**src/rtl/cmd_parser_mc_if.sv**
```systemverilog
// UART-side byte bus of the multi-channel command parser.
// master = the side that drives received bytes and TX readiness;
// slave  = the parser, which answers with reply bytes.
interface cmd_parser_mc_if;
  logic [7:0] rx_byte;
  logic       rx_valid;
  logic       tx_ready;
  logic       tx_valid;
  logic [7:0] tx_byte;

  modport master (
    output rx_byte, rx_valid, tx_ready,
    input  tx_valid, tx_byte
  );

  modport slave (
    input  rx_byte, rx_valid, tx_ready,
    output tx_valid, tx_byte
  );
endinterface

```
**src/rtl/cmd_parser_mc.sv**
```systemverilog
// Multi-channel UART command parser.
// Collects a line of ASCII bytes, decodes DCcdd / RDc / ENcb / ST on CR or LF,
// updates per-channel duty and enable registers and streams an ASCII reply.
// DUTY_W must be at least 7 so that 0..99 fits.
module cmd_parser_mc #(
  parameter int NCH      = 4,
  parameter int MAXLEN   = 32,
  parameter int DUTY_W   = 7,
  parameter int CASE_INS = 1
) (
  input  logic                  clk,
  input  logic                  rstn,
  cmd_parser_mc_if.slave        bus,
  output logic [NCH*DUTY_W-1:0] duty_flat,
  output logic [NCH-1:0]        ch_en,
  output logic                  busy,
  output logic                  buffer_full,
  output logic                  eostr_flag,
  output logic [7:0]            drop_cnt
);

  localparam int LW = $clog2(MAXLEN + 1);
  localparam logic [LW-1:0] MAXLEN_L = LW'(MAXLEN);
  localparam logic [3:0]    NCH_L    = 4'(NCH);

  typedef enum logic [1:0] {COLLECT = 2'd0, PARSE = 2'd1, RESP = 2'd2} state_t;

  state_t               state_r, state_n;
  logic [7:0]           buf_r [MAXLEN];
  logic [LW-1:0]        len_r;
  logic                 buffer_full_r;
  logic                 eostr_r;
  logic                 busy_r;
  logic [7:0]           drop_cnt_r;
  logic [NCH*DUTY_W-1:0] duty_r;
  logic [NCH-1:0]       ch_en_r;
  logic                 tx_valid_r;
  logic [7:0]           tx_byte_r;
  logic [7:0]           resp_r [7];
  logic [2:0]           resp_len_r;
  logic [2:0]           resp_idx_r;

  // decode results
  logic [7:0]        b0_s, b1_s, b2_s, b3_s, b4_s;
  logic [3:0]        ch_s;
  logic              ch_ok_s;
  logic [6:0]        dv_s;
  logic [DUTY_W-1:0] sel_duty_s;
  logic [6:0]        v7_s, tens_s, ones_s;
  logic [3:0]        st_nib_s;
  logic [7:0]        hex_s;
  logic              dc_ok_s, rd_ok_s, en_ok_s, st_ok_s;
  logic              upd_duty_s, upd_en_s;
  logic [7:0]        resp_s [7];
  logic [2:0]        resp_len_s;
  logic              is_term_s;
  logic              last_s;

  function automatic logic [7:0] fold(input logic [7:0] b);
    if (CASE_INS != 32'sd0 && b >= 8'h61 && b <= 8'h7A) fold = b - 8'h20;
    else fold = b;
  endfunction

  function automatic logic is_digit(input logic [7:0] b);
    is_digit = (b >= 8'h30) && (b <= 8'h39);
  endfunction

  assign is_term_s = (bus.rx_byte == 8'h0D) || (bus.rx_byte == 8'h0A);
  assign last_s    = (resp_idx_r == (resp_len_r - 3'd1));

  // FSM state register
  always_ff @(posedge clk or negedge rstn) begin
    if (!rstn) state_r <= COLLECT;
    else       state_r <= state_n;
  end

  // FSM next-state logic
  always_comb begin
    state_n = state_r;
    case (state_r)
      COLLECT: begin
        if (bus.rx_valid && is_term_s && ((len_r != {LW{1'b0}}) || buffer_full_r)) state_n = PARSE;
        else state_n = COLLECT;
      end
      PARSE: state_n = RESP;
      RESP: begin
        if (tx_valid_r && bus.tx_ready && last_s) state_n = COLLECT;
        else state_n = RESP;
      end
      default: state_n = COLLECT;
    endcase
  end

  // Command decode and reply construction from the collected line
  always_comb begin
    b0_s = fold(buf_r[0]);
    b1_s = fold(buf_r[1]);
    b2_s = fold(buf_r[2]);
    b3_s = fold(buf_r[3]);
    b4_s = fold(buf_r[4]);
    ch_s    = b2_s[3:0];
    ch_ok_s = is_digit(b2_s) && (ch_s < NCH_L);
    dv_s    = ({3'b000, b3_s[3:0]} * 7'd10) + {3'b000, b4_s[3:0]};

    sel_duty_s = {DUTY_W{1'b0}};
    for (int c = 0; c < NCH; c++) begin
      sel_duty_s = sel_duty_s | ({DUTY_W{4'(c) == ch_s}} & duty_r[c*DUTY_W +: DUTY_W]);
    end
    v7_s   = sel_duty_s[6:0];
    tens_s = v7_s / 7'd10;
    ones_s = v7_s % 7'd10;

    st_nib_s = 4'b0000;
    for (int i = 0; i < 4; i++) begin
      st_nib_s[i] = (i < NCH) ? ch_en_r[i % NCH] : 1'b0;
    end
    hex_s = (st_nib_s < 4'd10) ? (8'h30 + {4'h0, st_nib_s}) : (8'h37 + {4'h0, st_nib_s});

    dc_ok_s = (len_r == LW'(3'd5)) && (b0_s == 8'h44) && (b1_s == 8'h43) && ch_ok_s
              && is_digit(b3_s) && is_digit(b4_s);
    rd_ok_s = (len_r == LW'(3'd3)) && (b0_s == 8'h52) && (b1_s == 8'h44) && ch_ok_s;
    en_ok_s = (len_r == LW'(3'd4)) && (b0_s == 8'h45) && (b1_s == 8'h4E) && ch_ok_s
              && ((b3_s == 8'h30) || (b3_s == 8'h31));
    st_ok_s = (len_r == LW'(3'd2)) && (b0_s == 8'h53) && (b1_s == 8'h54);

    upd_duty_s = 1'b0;
    upd_en_s   = 1'b0;
    for (int i = 0; i < 7; i++) resp_s[i] = 8'h00;
    // "ERR\r\n" unless a valid command overrides it
    resp_s[0] = 8'h45; resp_s[1] = 8'h52; resp_s[2] = 8'h52;
    resp_s[3] = 8'h0D; resp_s[4] = 8'h0A;
    resp_len_s = 3'd5;

    if (buffer_full_r) begin
      resp_len_s = 3'd5;
    end else if (dc_ok_s || en_ok_s) begin
      upd_duty_s = dc_ok_s;
      upd_en_s   = en_ok_s;
      resp_s[0] = 8'h4F; resp_s[1] = 8'h4B; resp_s[2] = 8'h0D; resp_s[3] = 8'h0A;
      resp_s[4] = 8'h00;
      resp_len_s = 3'd4;
    end else if (rd_ok_s) begin
      resp_s[0] = 8'h44; resp_s[1] = 8'h43; resp_s[2] = b2_s;
      resp_s[3] = 8'h30 + {1'b0, tens_s};
      resp_s[4] = 8'h30 + {1'b0, ones_s};
      resp_s[5] = 8'h0D; resp_s[6] = 8'h0A;
      resp_len_s = 3'd7;
    end else if (st_ok_s) begin
      resp_s[0] = hex_s; resp_s[1] = 8'h0D; resp_s[2] = 8'h0A;
      resp_s[3] = 8'h00; resp_s[4] = 8'h00;
      resp_len_s = 3'd3;
    end else begin
      resp_len_s = 3'd5;
    end
  end

  // Line buffer, register file, reply streaming and status flags
  always_ff @(posedge clk or negedge rstn) begin
    if (!rstn) begin
      for (int i = 0; i < MAXLEN; i++) buf_r[i] <= 8'h00;
      for (int i = 0; i < 7; i++) resp_r[i] <= 8'h00;
      len_r         <= {LW{1'b0}};
      buffer_full_r <= 1'b0;
      eostr_r       <= 1'b0;
      busy_r        <= 1'b0;
      drop_cnt_r    <= 8'h00;
      duty_r        <= {(NCH*DUTY_W){1'b0}};
      ch_en_r       <= {NCH{1'b0}};
      tx_valid_r    <= 1'b0;
      tx_byte_r     <= 8'h00;
      resp_len_r    <= 3'd0;
      resp_idx_r    <= 3'd0;
    end else begin
      eostr_r <= 1'b0;
      busy_r  <= (state_n != COLLECT);
      case (state_r)
        COLLECT: begin
          if (bus.rx_valid) begin
            if (is_term_s) begin
              eostr_r <= 1'b1;
            end else if (len_r < MAXLEN_L) begin
              for (int i = 0; i < MAXLEN; i++) begin
                if (len_r == LW'(i)) buf_r[i] <= bus.rx_byte;
              end
              len_r <= len_r + LW'(1'b1);
            end else begin
              buffer_full_r <= 1'b1;
            end
          end
        end
        PARSE: begin
          if (bus.rx_valid && drop_cnt_r != 8'hFF) drop_cnt_r <= drop_cnt_r + 8'd1;
          for (int i = 0; i < 7; i++) resp_r[i] <= resp_s[i];
          resp_len_r <= resp_len_s;
          resp_idx_r <= 3'd0;
          tx_byte_r  <= resp_s[0];
          tx_valid_r <= 1'b1;
          for (int c = 0; c < NCH; c++) begin
            if (upd_duty_s && 4'(c) == ch_s) duty_r[c*DUTY_W +: DUTY_W] <= DUTY_W'(dv_s);
            if (upd_en_s && 4'(c) == ch_s) ch_en_r[c] <= b3_s[0];
          end
        end
        RESP: begin
          if (bus.rx_valid && drop_cnt_r != 8'hFF) drop_cnt_r <= drop_cnt_r + 8'd1;
          if (tx_valid_r && bus.tx_ready) begin
            if (last_s) begin
              tx_valid_r    <= 1'b0;
              tx_byte_r     <= 8'h00;
              len_r         <= {LW{1'b0}};
              buffer_full_r <= 1'b0;
            end else begin
              resp_idx_r <= resp_idx_r + 3'd1;
              tx_byte_r  <= resp_r[resp_idx_r + 3'd1];
            end
          end
        end
        default: ;
      endcase
    end
  end

  assign bus.tx_valid = tx_valid_r;
  assign bus.tx_byte  = tx_byte_r;
  assign duty_flat    = duty_r;
  assign ch_en        = ch_en_r;
  assign busy         = busy_r;
  assign buffer_full  = buffer_full_r;
  assign eostr_flag   = eostr_r;
  assign drop_cnt     = drop_cnt_r;

endmodule
```
**src/flat_wrapper.sv**
```systemverilog
// flat-port wrapper written by rule: the top's interface ports become plain ports
module cmd_parser_mc_flat 
#(
  parameter int NCH      = 4,
  parameter int MAXLEN   = 32,
  parameter int DUTY_W   = 7,
  parameter int CASE_INS = 1
)
  (clk, rstn, duty_flat, ch_en, busy, buffer_full, eostr_flag, drop_cnt, bus_rx_byte, bus_rx_valid, bus_tx_ready, bus_tx_valid, bus_tx_byte);
  cmd_parser_mc_if bus_i ();
  input  logic clk;
  input  logic rstn;
  output logic [NCH*DUTY_W-1:0] duty_flat;
  output logic [NCH-1:0] ch_en;
  output logic busy;
  output logic buffer_full;
  output logic eostr_flag;
  output logic [7:0] drop_cnt;
  input wire logic [$bits(bus_i.rx_byte)-1:0] bus_rx_byte;
  input wire logic [$bits(bus_i.rx_valid)-1:0] bus_rx_valid;
  input wire logic [$bits(bus_i.tx_ready)-1:0] bus_tx_ready;
  output wire logic [$bits(bus_i.tx_valid)-1:0] bus_tx_valid;
  output wire logic [$bits(bus_i.tx_byte)-1:0] bus_tx_byte;
  assign bus_i.rx_byte = bus_rx_byte;
  assign bus_i.rx_valid = bus_rx_valid;
  assign bus_i.tx_ready = bus_tx_ready;
  assign bus_tx_valid = bus_i.tx_valid;
  assign bus_tx_byte = bus_i.tx_byte;
  cmd_parser_mc #(.NCH(NCH), .MAXLEN(MAXLEN), .DUTY_W(DUTY_W), .CASE_INS(CASE_INS)) u_core (.clk(clk), .rstn(rstn), .bus(bus_i), .duty_flat(duty_flat), .ch_en(ch_en), .busy(busy), .buffer_full(buffer_full), .eostr_flag(eostr_flag), .drop_cnt(drop_cnt));
endmodule
```
**config.mk**
```make
export PLATFORM = ihp-sg13g2
export DESIGN_NAME = cmd_parser_mc_flat
export DESIGN_NICKNAME = d
export VERILOG_FILES = /design/src/rtl/cmd_parser_mc_if.sv /design/src/rtl/cmd_parser_mc.sv /design/src/flat_wrapper.sv
export SDC_FILE = /design/constraint.sdc
export NUM_CORES = 1
export LEC_CHECK = 0
export BUFFER_PORTS_ARGS = -buffer_cell sg13g2_buf_2
export CORE_AREA = 18 18 277 151
export DETAILED_ROUTE_END_ITERATION = 7
export DIE_AREA = 0 0 295 169
export PLACE_DENSITY = 0.57
export SLEW_MARGIN = 5
export SYNTH_ARGS = -nofsm -noshare
export SYNTH_HDL_FRONTEND = slang
export SYNTH_SLANG_ARGS = --single-unit
export TNS_END_PERCENT = 100
```
**constraint.sdc**
```tcl
create_clock -name clk -period 3.55 [get_ports clk]
set_input_delay 0.1775 -clock clk [delete_from_list [all_inputs] [get_ports clk]]
set_output_delay 0.1775 -clock clk [all_outputs]
set_load 0.01 [all_outputs]
```
== Yosys cells after proc, flatten, opt, wreduce, memory -nomap -nowiden ==
Index checks and enable logic that the tools add are counted.

* Add/subtract/negate cells: 14
* $mul: 1
* Div/mod/pow operators: 2
* Order comparisons: 20
* Equality and inequality tests: 31
* Muxes and demuxes: 48
* Bitwise logic cells: 9
* Reductions and logical operators: 67

{| class="wikitable"
|+ Operators with widths
! operator !! number
|-
| two-way mux 40 bit || 3
|-
| two-way mux 8 bit || 10
|-
| equality test 8 x 7 -> 1 bit (second input constant) || 8
|-
| two-way mux 56 bit || 1
|-
| >= comparator 8 x 7 -> 1 bit (second input constant) || 5
|-
| less-or-equal comparator 8 x 7 -> 1 bit (second input constant) || 5
|-
| subtractor 8 x 6 -> 8 bit (second input constant) || 5
|-
| logical AND 1 bit || 36
|-
| two-way mux 6 bit || 5
|-
| AND 7 bit || 4
|-
| AND reduction 5 bit || 5
|-
| binary-select mux 8 bit (select 3 bit) || 1
|-
| >= comparator 8 x 6 -> 1 bit (second input constant) || 3
|-
| less-or-equal comparator 8 x 6 -> 1 bit (second input constant) || 3
|-
| bitwise OR 7 bit || 3
|-
| AND reduction 2 bit || 10
|-
| two-way mux 3 bit || 6
|-
| adder 6 x 7 -> 8 bit (first input constant) || 2
|-
| equality test 8 x 4 -> 1 bit (second input constant) || 2
|-
| equality test 8 x 6 -> 1 bit (second input constant) || 2
|-
| two-way mux 16 bit || 1
|-
| one-hot mux 8 bit (2 select lines) || 1
|-
| adder 6 x 4 -> 7 bit (first input constant) || 2
|-
| two-way mux 1 bit || 13
|-
| 40 further kinds || 56
|}

* Bits in registers: 162
* Input port bits: 12
* Output and inout bits: 52

== Depth between registers and ports, before layout ==
Gate-level depths: netlist (run 1).

* Word-level depth: 14
* Gate-level depth with buffers: 12
* Depth with buffers taken out: 7

== Worst setup path before layout (run 1) ==
OpenSTA, ideal clock, no wires.

* Path kind: flip-flop to flip-flop
* Start: reg u_core.resp_idx_r[0] (netlist name)
* End: reg u_core.buf_r[225] (netlist bit)
* Arrival time: 1,394 ps
* Path slack: 2,036 ps
* Cell stages (with the launch flop): 13
* Period minus slack after synthesis: 1,514 ps
* Cell sequence: dfrbpq_1 -> buf_8 -> nor2b_1 -> mux2_1 -> nand3_1 -> buf_2 -> a21o_1 -> buf_2 -> a221oi_1 -> buf_2 -> nand3_1 -> buf_4 -> mux2_1

{| class="wikitable"
|+ RTL lines
! item !! line !! text
|-
| end signal: indexed assignment || cmd_parser_mc.sv:183 || <nowiki>if (len_r == LW'(i)) buf_r[i] <= bus.rx_byte;</nowiki>
|-
| end: declaration || cmd_parser_mc.sv:29 || <nowiki>logic [7:0] buf_r [MAXLEN];</nowiki>
|}

==> impl_metrics.csv, run 1 <==
group,metric,value,unit
outcome,run_status,"finished with violations",
outcome,violations,"fanout limit",
yosys,syn_inst,797,
drt,routed_wl,27.0,mm
power,p_comb_share,2.4,%
power,power.density,263,nW/µm²
final_layout,antenna_cells,0,
clock_tree,path_clk_slew,0.02,ns
drt,ant_nets,0,
floorplanning,dieArea,49900,µm²
critical_path,crit_required,3.79,ns
placed_design,globalplace.congestion,0.460,
drt,num_vias,6113,
critical_path,crit_path_end_kind,"flip-flop",
sta,fmax,414,MHz
power,p_leak,1.22,µW
global_route,grt_max_degree,17,
global_route,grt_pass1_wl,42.6,mm
drt,drt_pass1_iterations,5,
yosys,synth_seq_cells,129,
critical_path,worstPathArrival,2.66,ns
critical_path,crit_fanout,8,
critical_path,path_cells,"nor2b_1 > mux2_1 > nand3_1 > a21o_1 > a221oi_1 > nand3_1 > mux2_1",
yosys,syn_nets,809,
critical_path,critPathMaxStageDelay,0.59,ns
sta,slew-limit-headroom,73.7,%
sta,fin_crit,2.42,ns
drt,drc,0,
sta,grt_setup_unrepaired,"false",
sta,fanout_violations,1,
floorplanning,ios,64,
sta,setup_tns,0,ns
yosys,synth_area,13300,µm²
critical_path,rrSetupSlack,1.13,ns
clock_tree,cts_root_buf,"buf_8",
final_layout,nFillCells,1942,
final_layout,instances_no_fill,905,
critical_path,timing_worst_setup_path_type,"reg -> reg",
clock_tree,htree_levels,5,
sta,skew,0.00893,ns
global_route,grt_usage,7.23,%
global_route,use_metal2,16.9,%
sta,worst_pin_slew,0.661,ns
yosys,synth_comb_area_leader,"simple AND/OR/NAND/NOR gates",
floorplanning,initial_utilization,39.9,%
global_route,gr-usage-metal4,0,%
sta,final.period_utilization,68.0,%
hold_path,hp-class,"in -> reg",
final_layout,drive_above_1_share,13.3,%
final_layout,fin_util,45.8,%
clock_tree,clock_sinks,129,
global_route,grt_pass1_vias,6324,
yosys,ys_seq_area_share,47.6,%
yosys,synth_warnings,1,
final_layout,layout_common_cells,"dfrbpq_1, o21ai_1, nand2_1",
floorplanning,taps,0,
power,clkPwrFrac,46.9,%
clock_tree,cts_tree,"done",
clock_tree,clock_latency,0.37,ns
floorplanning,die_h,169,µm
global_route,grt_most_used_layer,"Metal2",
final_layout,mostFrequentLayoutCell,"dfrbpq_1",
yosys,synth_compound_area_share,13.1,%
clock_tree,cts_setup_buffers,0,
yosys,synth_xor_area_share,2.19,%
placed_design,place_inst,854,
power,switching_share,15.6,%
clock_tree,post_cts_resized,0,
drt,via_per_inst,6.75,
critical_path,startpoint_type,"flip-flop",
sta,report.final.setup_viol,0,
global_route,use_metal3,12.4,%
floorplanning,core_area,33300,µm²
drt,routedWlPerCell,29.9,µm
power,power_switching,625,µW
power,ir_drop,3.02,mV
floorplanning,floorplan.rows,34,
final_layout,nets,918,
drt,drtIter0Drc,324,
yosys,synthTopCellsByArea,"dfrbpq_1, mux2_1, o21ai_1",
yosys,synth_area_per_cell,16.7,µm²
global_route,grt_overflow,0,
yosys,yosysUniqueCellTypes,36,
flow_run,drv_cap,0,
global_route,antenna_found_initial,0,
power,seqPwrFrac,50.6,%
critical_path,critPathSlowestCell,"nand3_1",
sta,timing.final.max_slew_violations,0,
power,p_int,3380,µW
placed_design,io_buffers,63,
yosys,synth_simple_gate_area_share,20.3,%
sta,hold_violations,0,
yosys,synth_top_cell_area_share,47.6,%
placed_design,dp_hpwl,20.4,mm
yosys,synth_top_area_cell,"dfrbpq_1",
clock_tree,clockBufferDepth,3,
yosys,yosys-mux-area-fraction,10.9,%
clock_tree,numCtsBuffers,49,
final_layout,syn_to_final_growth,14.6,%
floorplanning,die_w,295,µm
power by group through the flow:
stage / logic, µW / registers, µW / clock network (µW)
final: 97.4 / 2030 / 1880
after CTS: 99.7 / 2030 / 1890
after global placement: 98.3 / 2040 / 0
after floorplan: 26.7 / 2050 / 0
after detailed placement: 99.2 / 2050 / 0
after global routing: 108 / 2030 / 1980
Yosys cell counts, drive strengths merged:
cell type,n
a21o,13
a21oi,44
a221oi,10
a22oi,20
and2,18
and3,5
and4,3
buf,69
dfrbpq,129
inv,31
mux2,61
mux4,9
nand2,81
nand2b,16
nand3,39
nand3b,4
nand4,15
nor2,48
nor2b,20
nor3,18
nor4,19
o21ai,89
or2,10
or3,3
or4,3
xnor2,16
xor2,4
flip-flops by register name, indices dropped and copies added (netlist names), 2 cells and up:
signal,count
u_core.buf_r,40
u_core.duty_flat,28
u_core.resp_r,24
u_core.bus.tx_byte,8
u_core.drop_cnt,8
u_core.len_r,6
u_core.ch_en,4
u_core.resp_idx_r,3
u_core.resp_len_r,2
u_core.state_r,2
worst max-delay path: cells and delay by family (launching register included):
| kind | cells | cell delay [ns] |
|---|---|---|
| multiplexers | 2 | 0.33 |
| AND/OR/NAND/NOR | 3 | 0.89 |
| AO/OA/AOI/OAI | 2 | 0.79 |
| flip-flops | 1 | 0.28 |
logic make-up after synthesis:
logic type | count (synthesis)
and+or+nand+nor | 302
AOI/OAI and AO/OA | 176
DFF | 129
buffers and inverters | 100
muxes | 70
xor gates and xnor gates | 20
routing by layer:
| layer | up-vias | routed length, µm |
|---|---|---|
| Metal1 | 3129 | - |
| Metal2 | 2869 | 13700 |
| Metal3 | 113 | 12800 |
| Metal4 | 2 | 524 |
| Metal5 | - | 17 |
area by class of cell:
| cell class | count | area [µm²] | area share [%] |
|---|---|---|---|
| sequential | 129 | 6320 | 41.5 |
| multi-input combinational | 568 | 6170 | 40.5 |
| clock buffer | 49 | 1500 | 9.89 |
| timing repair buffer | 127 | 1050 | 6.87 |
| inverter | 31 | 176 | 1.16 |
| clock inverter | 1 | 5.44 | 0.0358 |
stage by stage:
step	cell area (µm²)	setup slack [ns]	total power [µW]	hold slack (ns)
2_1_floorplan	13300	2.04	2080	0.263
3_3_place_gp	13700	1.26	2140	0.266
3_5_place_dp	13700	1.21	2150	0.270
4_1_cts	15200	1.20	4020	0.000942
5_1_grt	15200	0.949	4120	0.0465
6_report	15200	1.13	4010	0.0675
path summary, 6_finish.rpt:
path                                       start               endpoint  depth (start not counted)
max in group asynchronous                   rstn        u_core.ch_en[1]                          6
max                         u_core.resp_idx_r[0]      u_core.buf_r[230]                          7
max reg2reg                 u_core.resp_idx_r[0]      u_core.buf_r[230]                          7
min                               bus_rx_byte[6]      u_core.buf_r[222]                          2
min in group asynchronous                   rstn    u_core.duty_flat[2]                          2
min reg2reg                u_core.bus.tx_byte[7]  u_core.bus.tx_byte[7]                          1
timing repair:
| item | in CTS | in global routing |
|---|---|---|
| endpoints found under the setup margin | 0 | 0 |
| hold buffers | 0 | 1 |
| hold endpoints to repair | 0 | 1 |
No activity file was read; power rests on OpenSTA's default activity.
==> inputs of run 2 (changes only) <==
- PLACE_DENSITY: 0.57 -> 0.59
- clock period: 3.55 -> 2.14 ns (I/O delays scaled with it)
==> run 2 against run 1 <==
  * The flow still finishes with violations (fanout limit)
  * Clock-buffer cell count did not move
  * Global-route usage rose by 0.12 points
  * Sequential share of layout area fell by 0.72 points
  * Flip-flop and latch count did not move
  * Largest power group unchanged
==> impl_metrics.csv, run 2 (synthesis results as in run 1) <==
group,metric,value,unit
final_layout,layout_common_cells,"dfrbpq_1, o21ai_1, nand2_1",
global_route,grt_overflow,0,
floorplanning,die_w,295,µm
critical_path,startpoint_type,"flip-flop",
sta,setup_tns,0,ns
hold_path,hp-class,"in -> async",
clock_tree,htree_levels,5,
final_layout,largest_register,"u_core.buf_r",
floorplanning,core_area,33300,µm²
floorplanning,die_h,169,µm
floorplanning,taps,0,
floorplanning,dieArea,49900,µm²
critical_path,rrSetupSlack,0.19,ns
critical_path,rr_worst_depth,7,
placed_design,io_buffers,63,
sta,fin_crit,1.95,ns
power,ir_drop,9.94,mV
global_route,grt_pass1_vias,6445,
clock_tree,numCtsBuffers,49,
global_route,use_metal2,17.3,%
global_route,gr-usage-metal4,0.0432,%
drt,drtIter0Drc,343,
final_layout,antenna_cells,0,
critical_path,crit_required,2.37,ns
critical_path,worstPathArrival,2.18,ns
sta,skew,0.00819,ns
drt,ant_nets,0,
placed_design,postPlaceCellArea,13800,µm²
clock_tree,cts_root_buf,"buf_8",
final_layout,nets,944,
global_route,antenna_found_initial,0,
final_layout,design_area,15500,µm²
critical_path,crit_fanout,8,
sta,grt_setup_unrepaired,"false",
sta,fmax,514,MHz
placed_design,globalplace.congestion,0.464,
global_route,grt_usage,7.34,%
clock_tree,clock_latency,0.37,ns
sta,timing.final.max_slew_violations,0,
global_route,grt_pass1_wl,43.7,mm
final_layout,drive_above_1_share,13.4,%
outcome,run_status,"finished with violations",
drt,routed_wl,27.6,mm
critical_path,crit_path_end_kind,"flip-flop",
global_route,use_metal3,12.5,%
clock_tree,clockBufferDepth,3,
flow_run,drv_cap,0,
final_layout,mostFrequentLayoutCell,"dfrbpq_1",
final_layout,syn_to_final_growth,16.6,%
placed_design,dp_hpwl,21.0,mm
drt,routedWlPerCell,29.6,µm
floorplanning,initial_utilization,39.9,%
sta,hold_violations,0,
sta,report.final.setup_viol,0,
critical_path,rr_endpoint,"u_core.bus.tx_byte[2]",
final_layout,instances_no_fill,931,
floorplanning,floorplan.rows,34,
clock_tree,path_clk_slew,0.03,ns
sta,worst_pin_slew,0.365,ns
sta,final.period_utilization,90.9,%
global_route,grt_max_degree,17,
outcome,violations,"fanout limit",
drt,num_vias,6157,
power,p_leak,1.21,µW
clock_tree,clock_sinks,129,
drt,via_per_inst,6.61,
drt,drc,0,
final_layout,largest_reg_flops,40,
critical_path,timing_worst_setup_path_type,"reg -> reg",
critical_path,reg2reg_from,"u_core.len_r[3]",
sta,hold_ws,0.123,ns
global_route,grt_most_used_layer,"Metal2",
sta,slew-limit-headroom,85.4,%
floorplanning,ios,64,
placed_design,place_inst,870,
drt,drt_pass1_iterations,4,
power,power.density,430,nW/µm²
sta,fanout_violations,1,
clock_tree,cts_tree,"done",
## run 2: worst max-delay path, stage by stage, from the launching register on
cell	delay (ns)
dfrbpq_1	0.21
nor3_1	0.26
nor2b_1	0.34
nand4_1	0.26
nor3_2	0.28
and2_1	0.25
a21o_1	0.15
a22oi_1	0.06
## run 2: how the worst max path moves through the flow
stage | start | to | slack [ns] | depth (start not counted)
after floorplan | u_core.resp_idx_r[0] | u_core.buf_r[225] | 0.63 | 12
after global placement | u_core.buf_r[235] | u_core.duty_flat[12] | 0.20 | 9
after detailed placement | u_core.buf_r[234] | u_core.duty_flat[26] | 0.17 | 8
after CTS | u_core.buf_r[234] | u_core.duty_flat[19] | 0.16 | 7
after global routing | u_core.len_r[3] | u_core.bus.tx_byte[0] | 0.06 | 7
final | u_core.len_r[3] | u_core.bus.tx_byte[2] | 0.19 | 7
## run 2: per-layer routing
metal	wire, µm	vias to the layer above
Metal1	-	3182
Metal2	14400	2899
Metal3	12700	76
Metal4	489	0
Metal5	0	-
## run 2: repair_timing
action                                  4_1_cts  5_1_grt
endpoints found under the setup margin        0       10
endpoints found under the hold margin        35        0
setup buffers                                 0        2
gates resized for setup                       0        0
hold buffers                                  9        0
## run 2: where the power goes
part | switching (µW) | internal, µW
Sequential | 42.5 | 3330
Combinational | 89.8 | 79.3
Clock | 911 | 2210
Total | 1040 | 5620
## run 2: cell type report
class | count | area, µm²
clock buffer | 49 | 1500
fill | 1930 | 17800
sequential | 129 | 6320
timing repair buffer | 153 | 1320
multi-input combinational | 568 | 6170
inverter | 31 | 176
clock inverter | 1 | 5.44
## run 2: metrics by stage
stage | utilization [%] | total power, µW | worst slack (ns)
after CTS | 46.5 | 6690 | 0.162
after detailed placement | 41.5 | 3560 | 0.174
after global routing | 46.6 | 6830 | 0.0556
after floorplan | - | 3450 | 0.626
after global placement | 41.5 | 3550 | 0.199
final | 46.6 | 6660 | 0.194
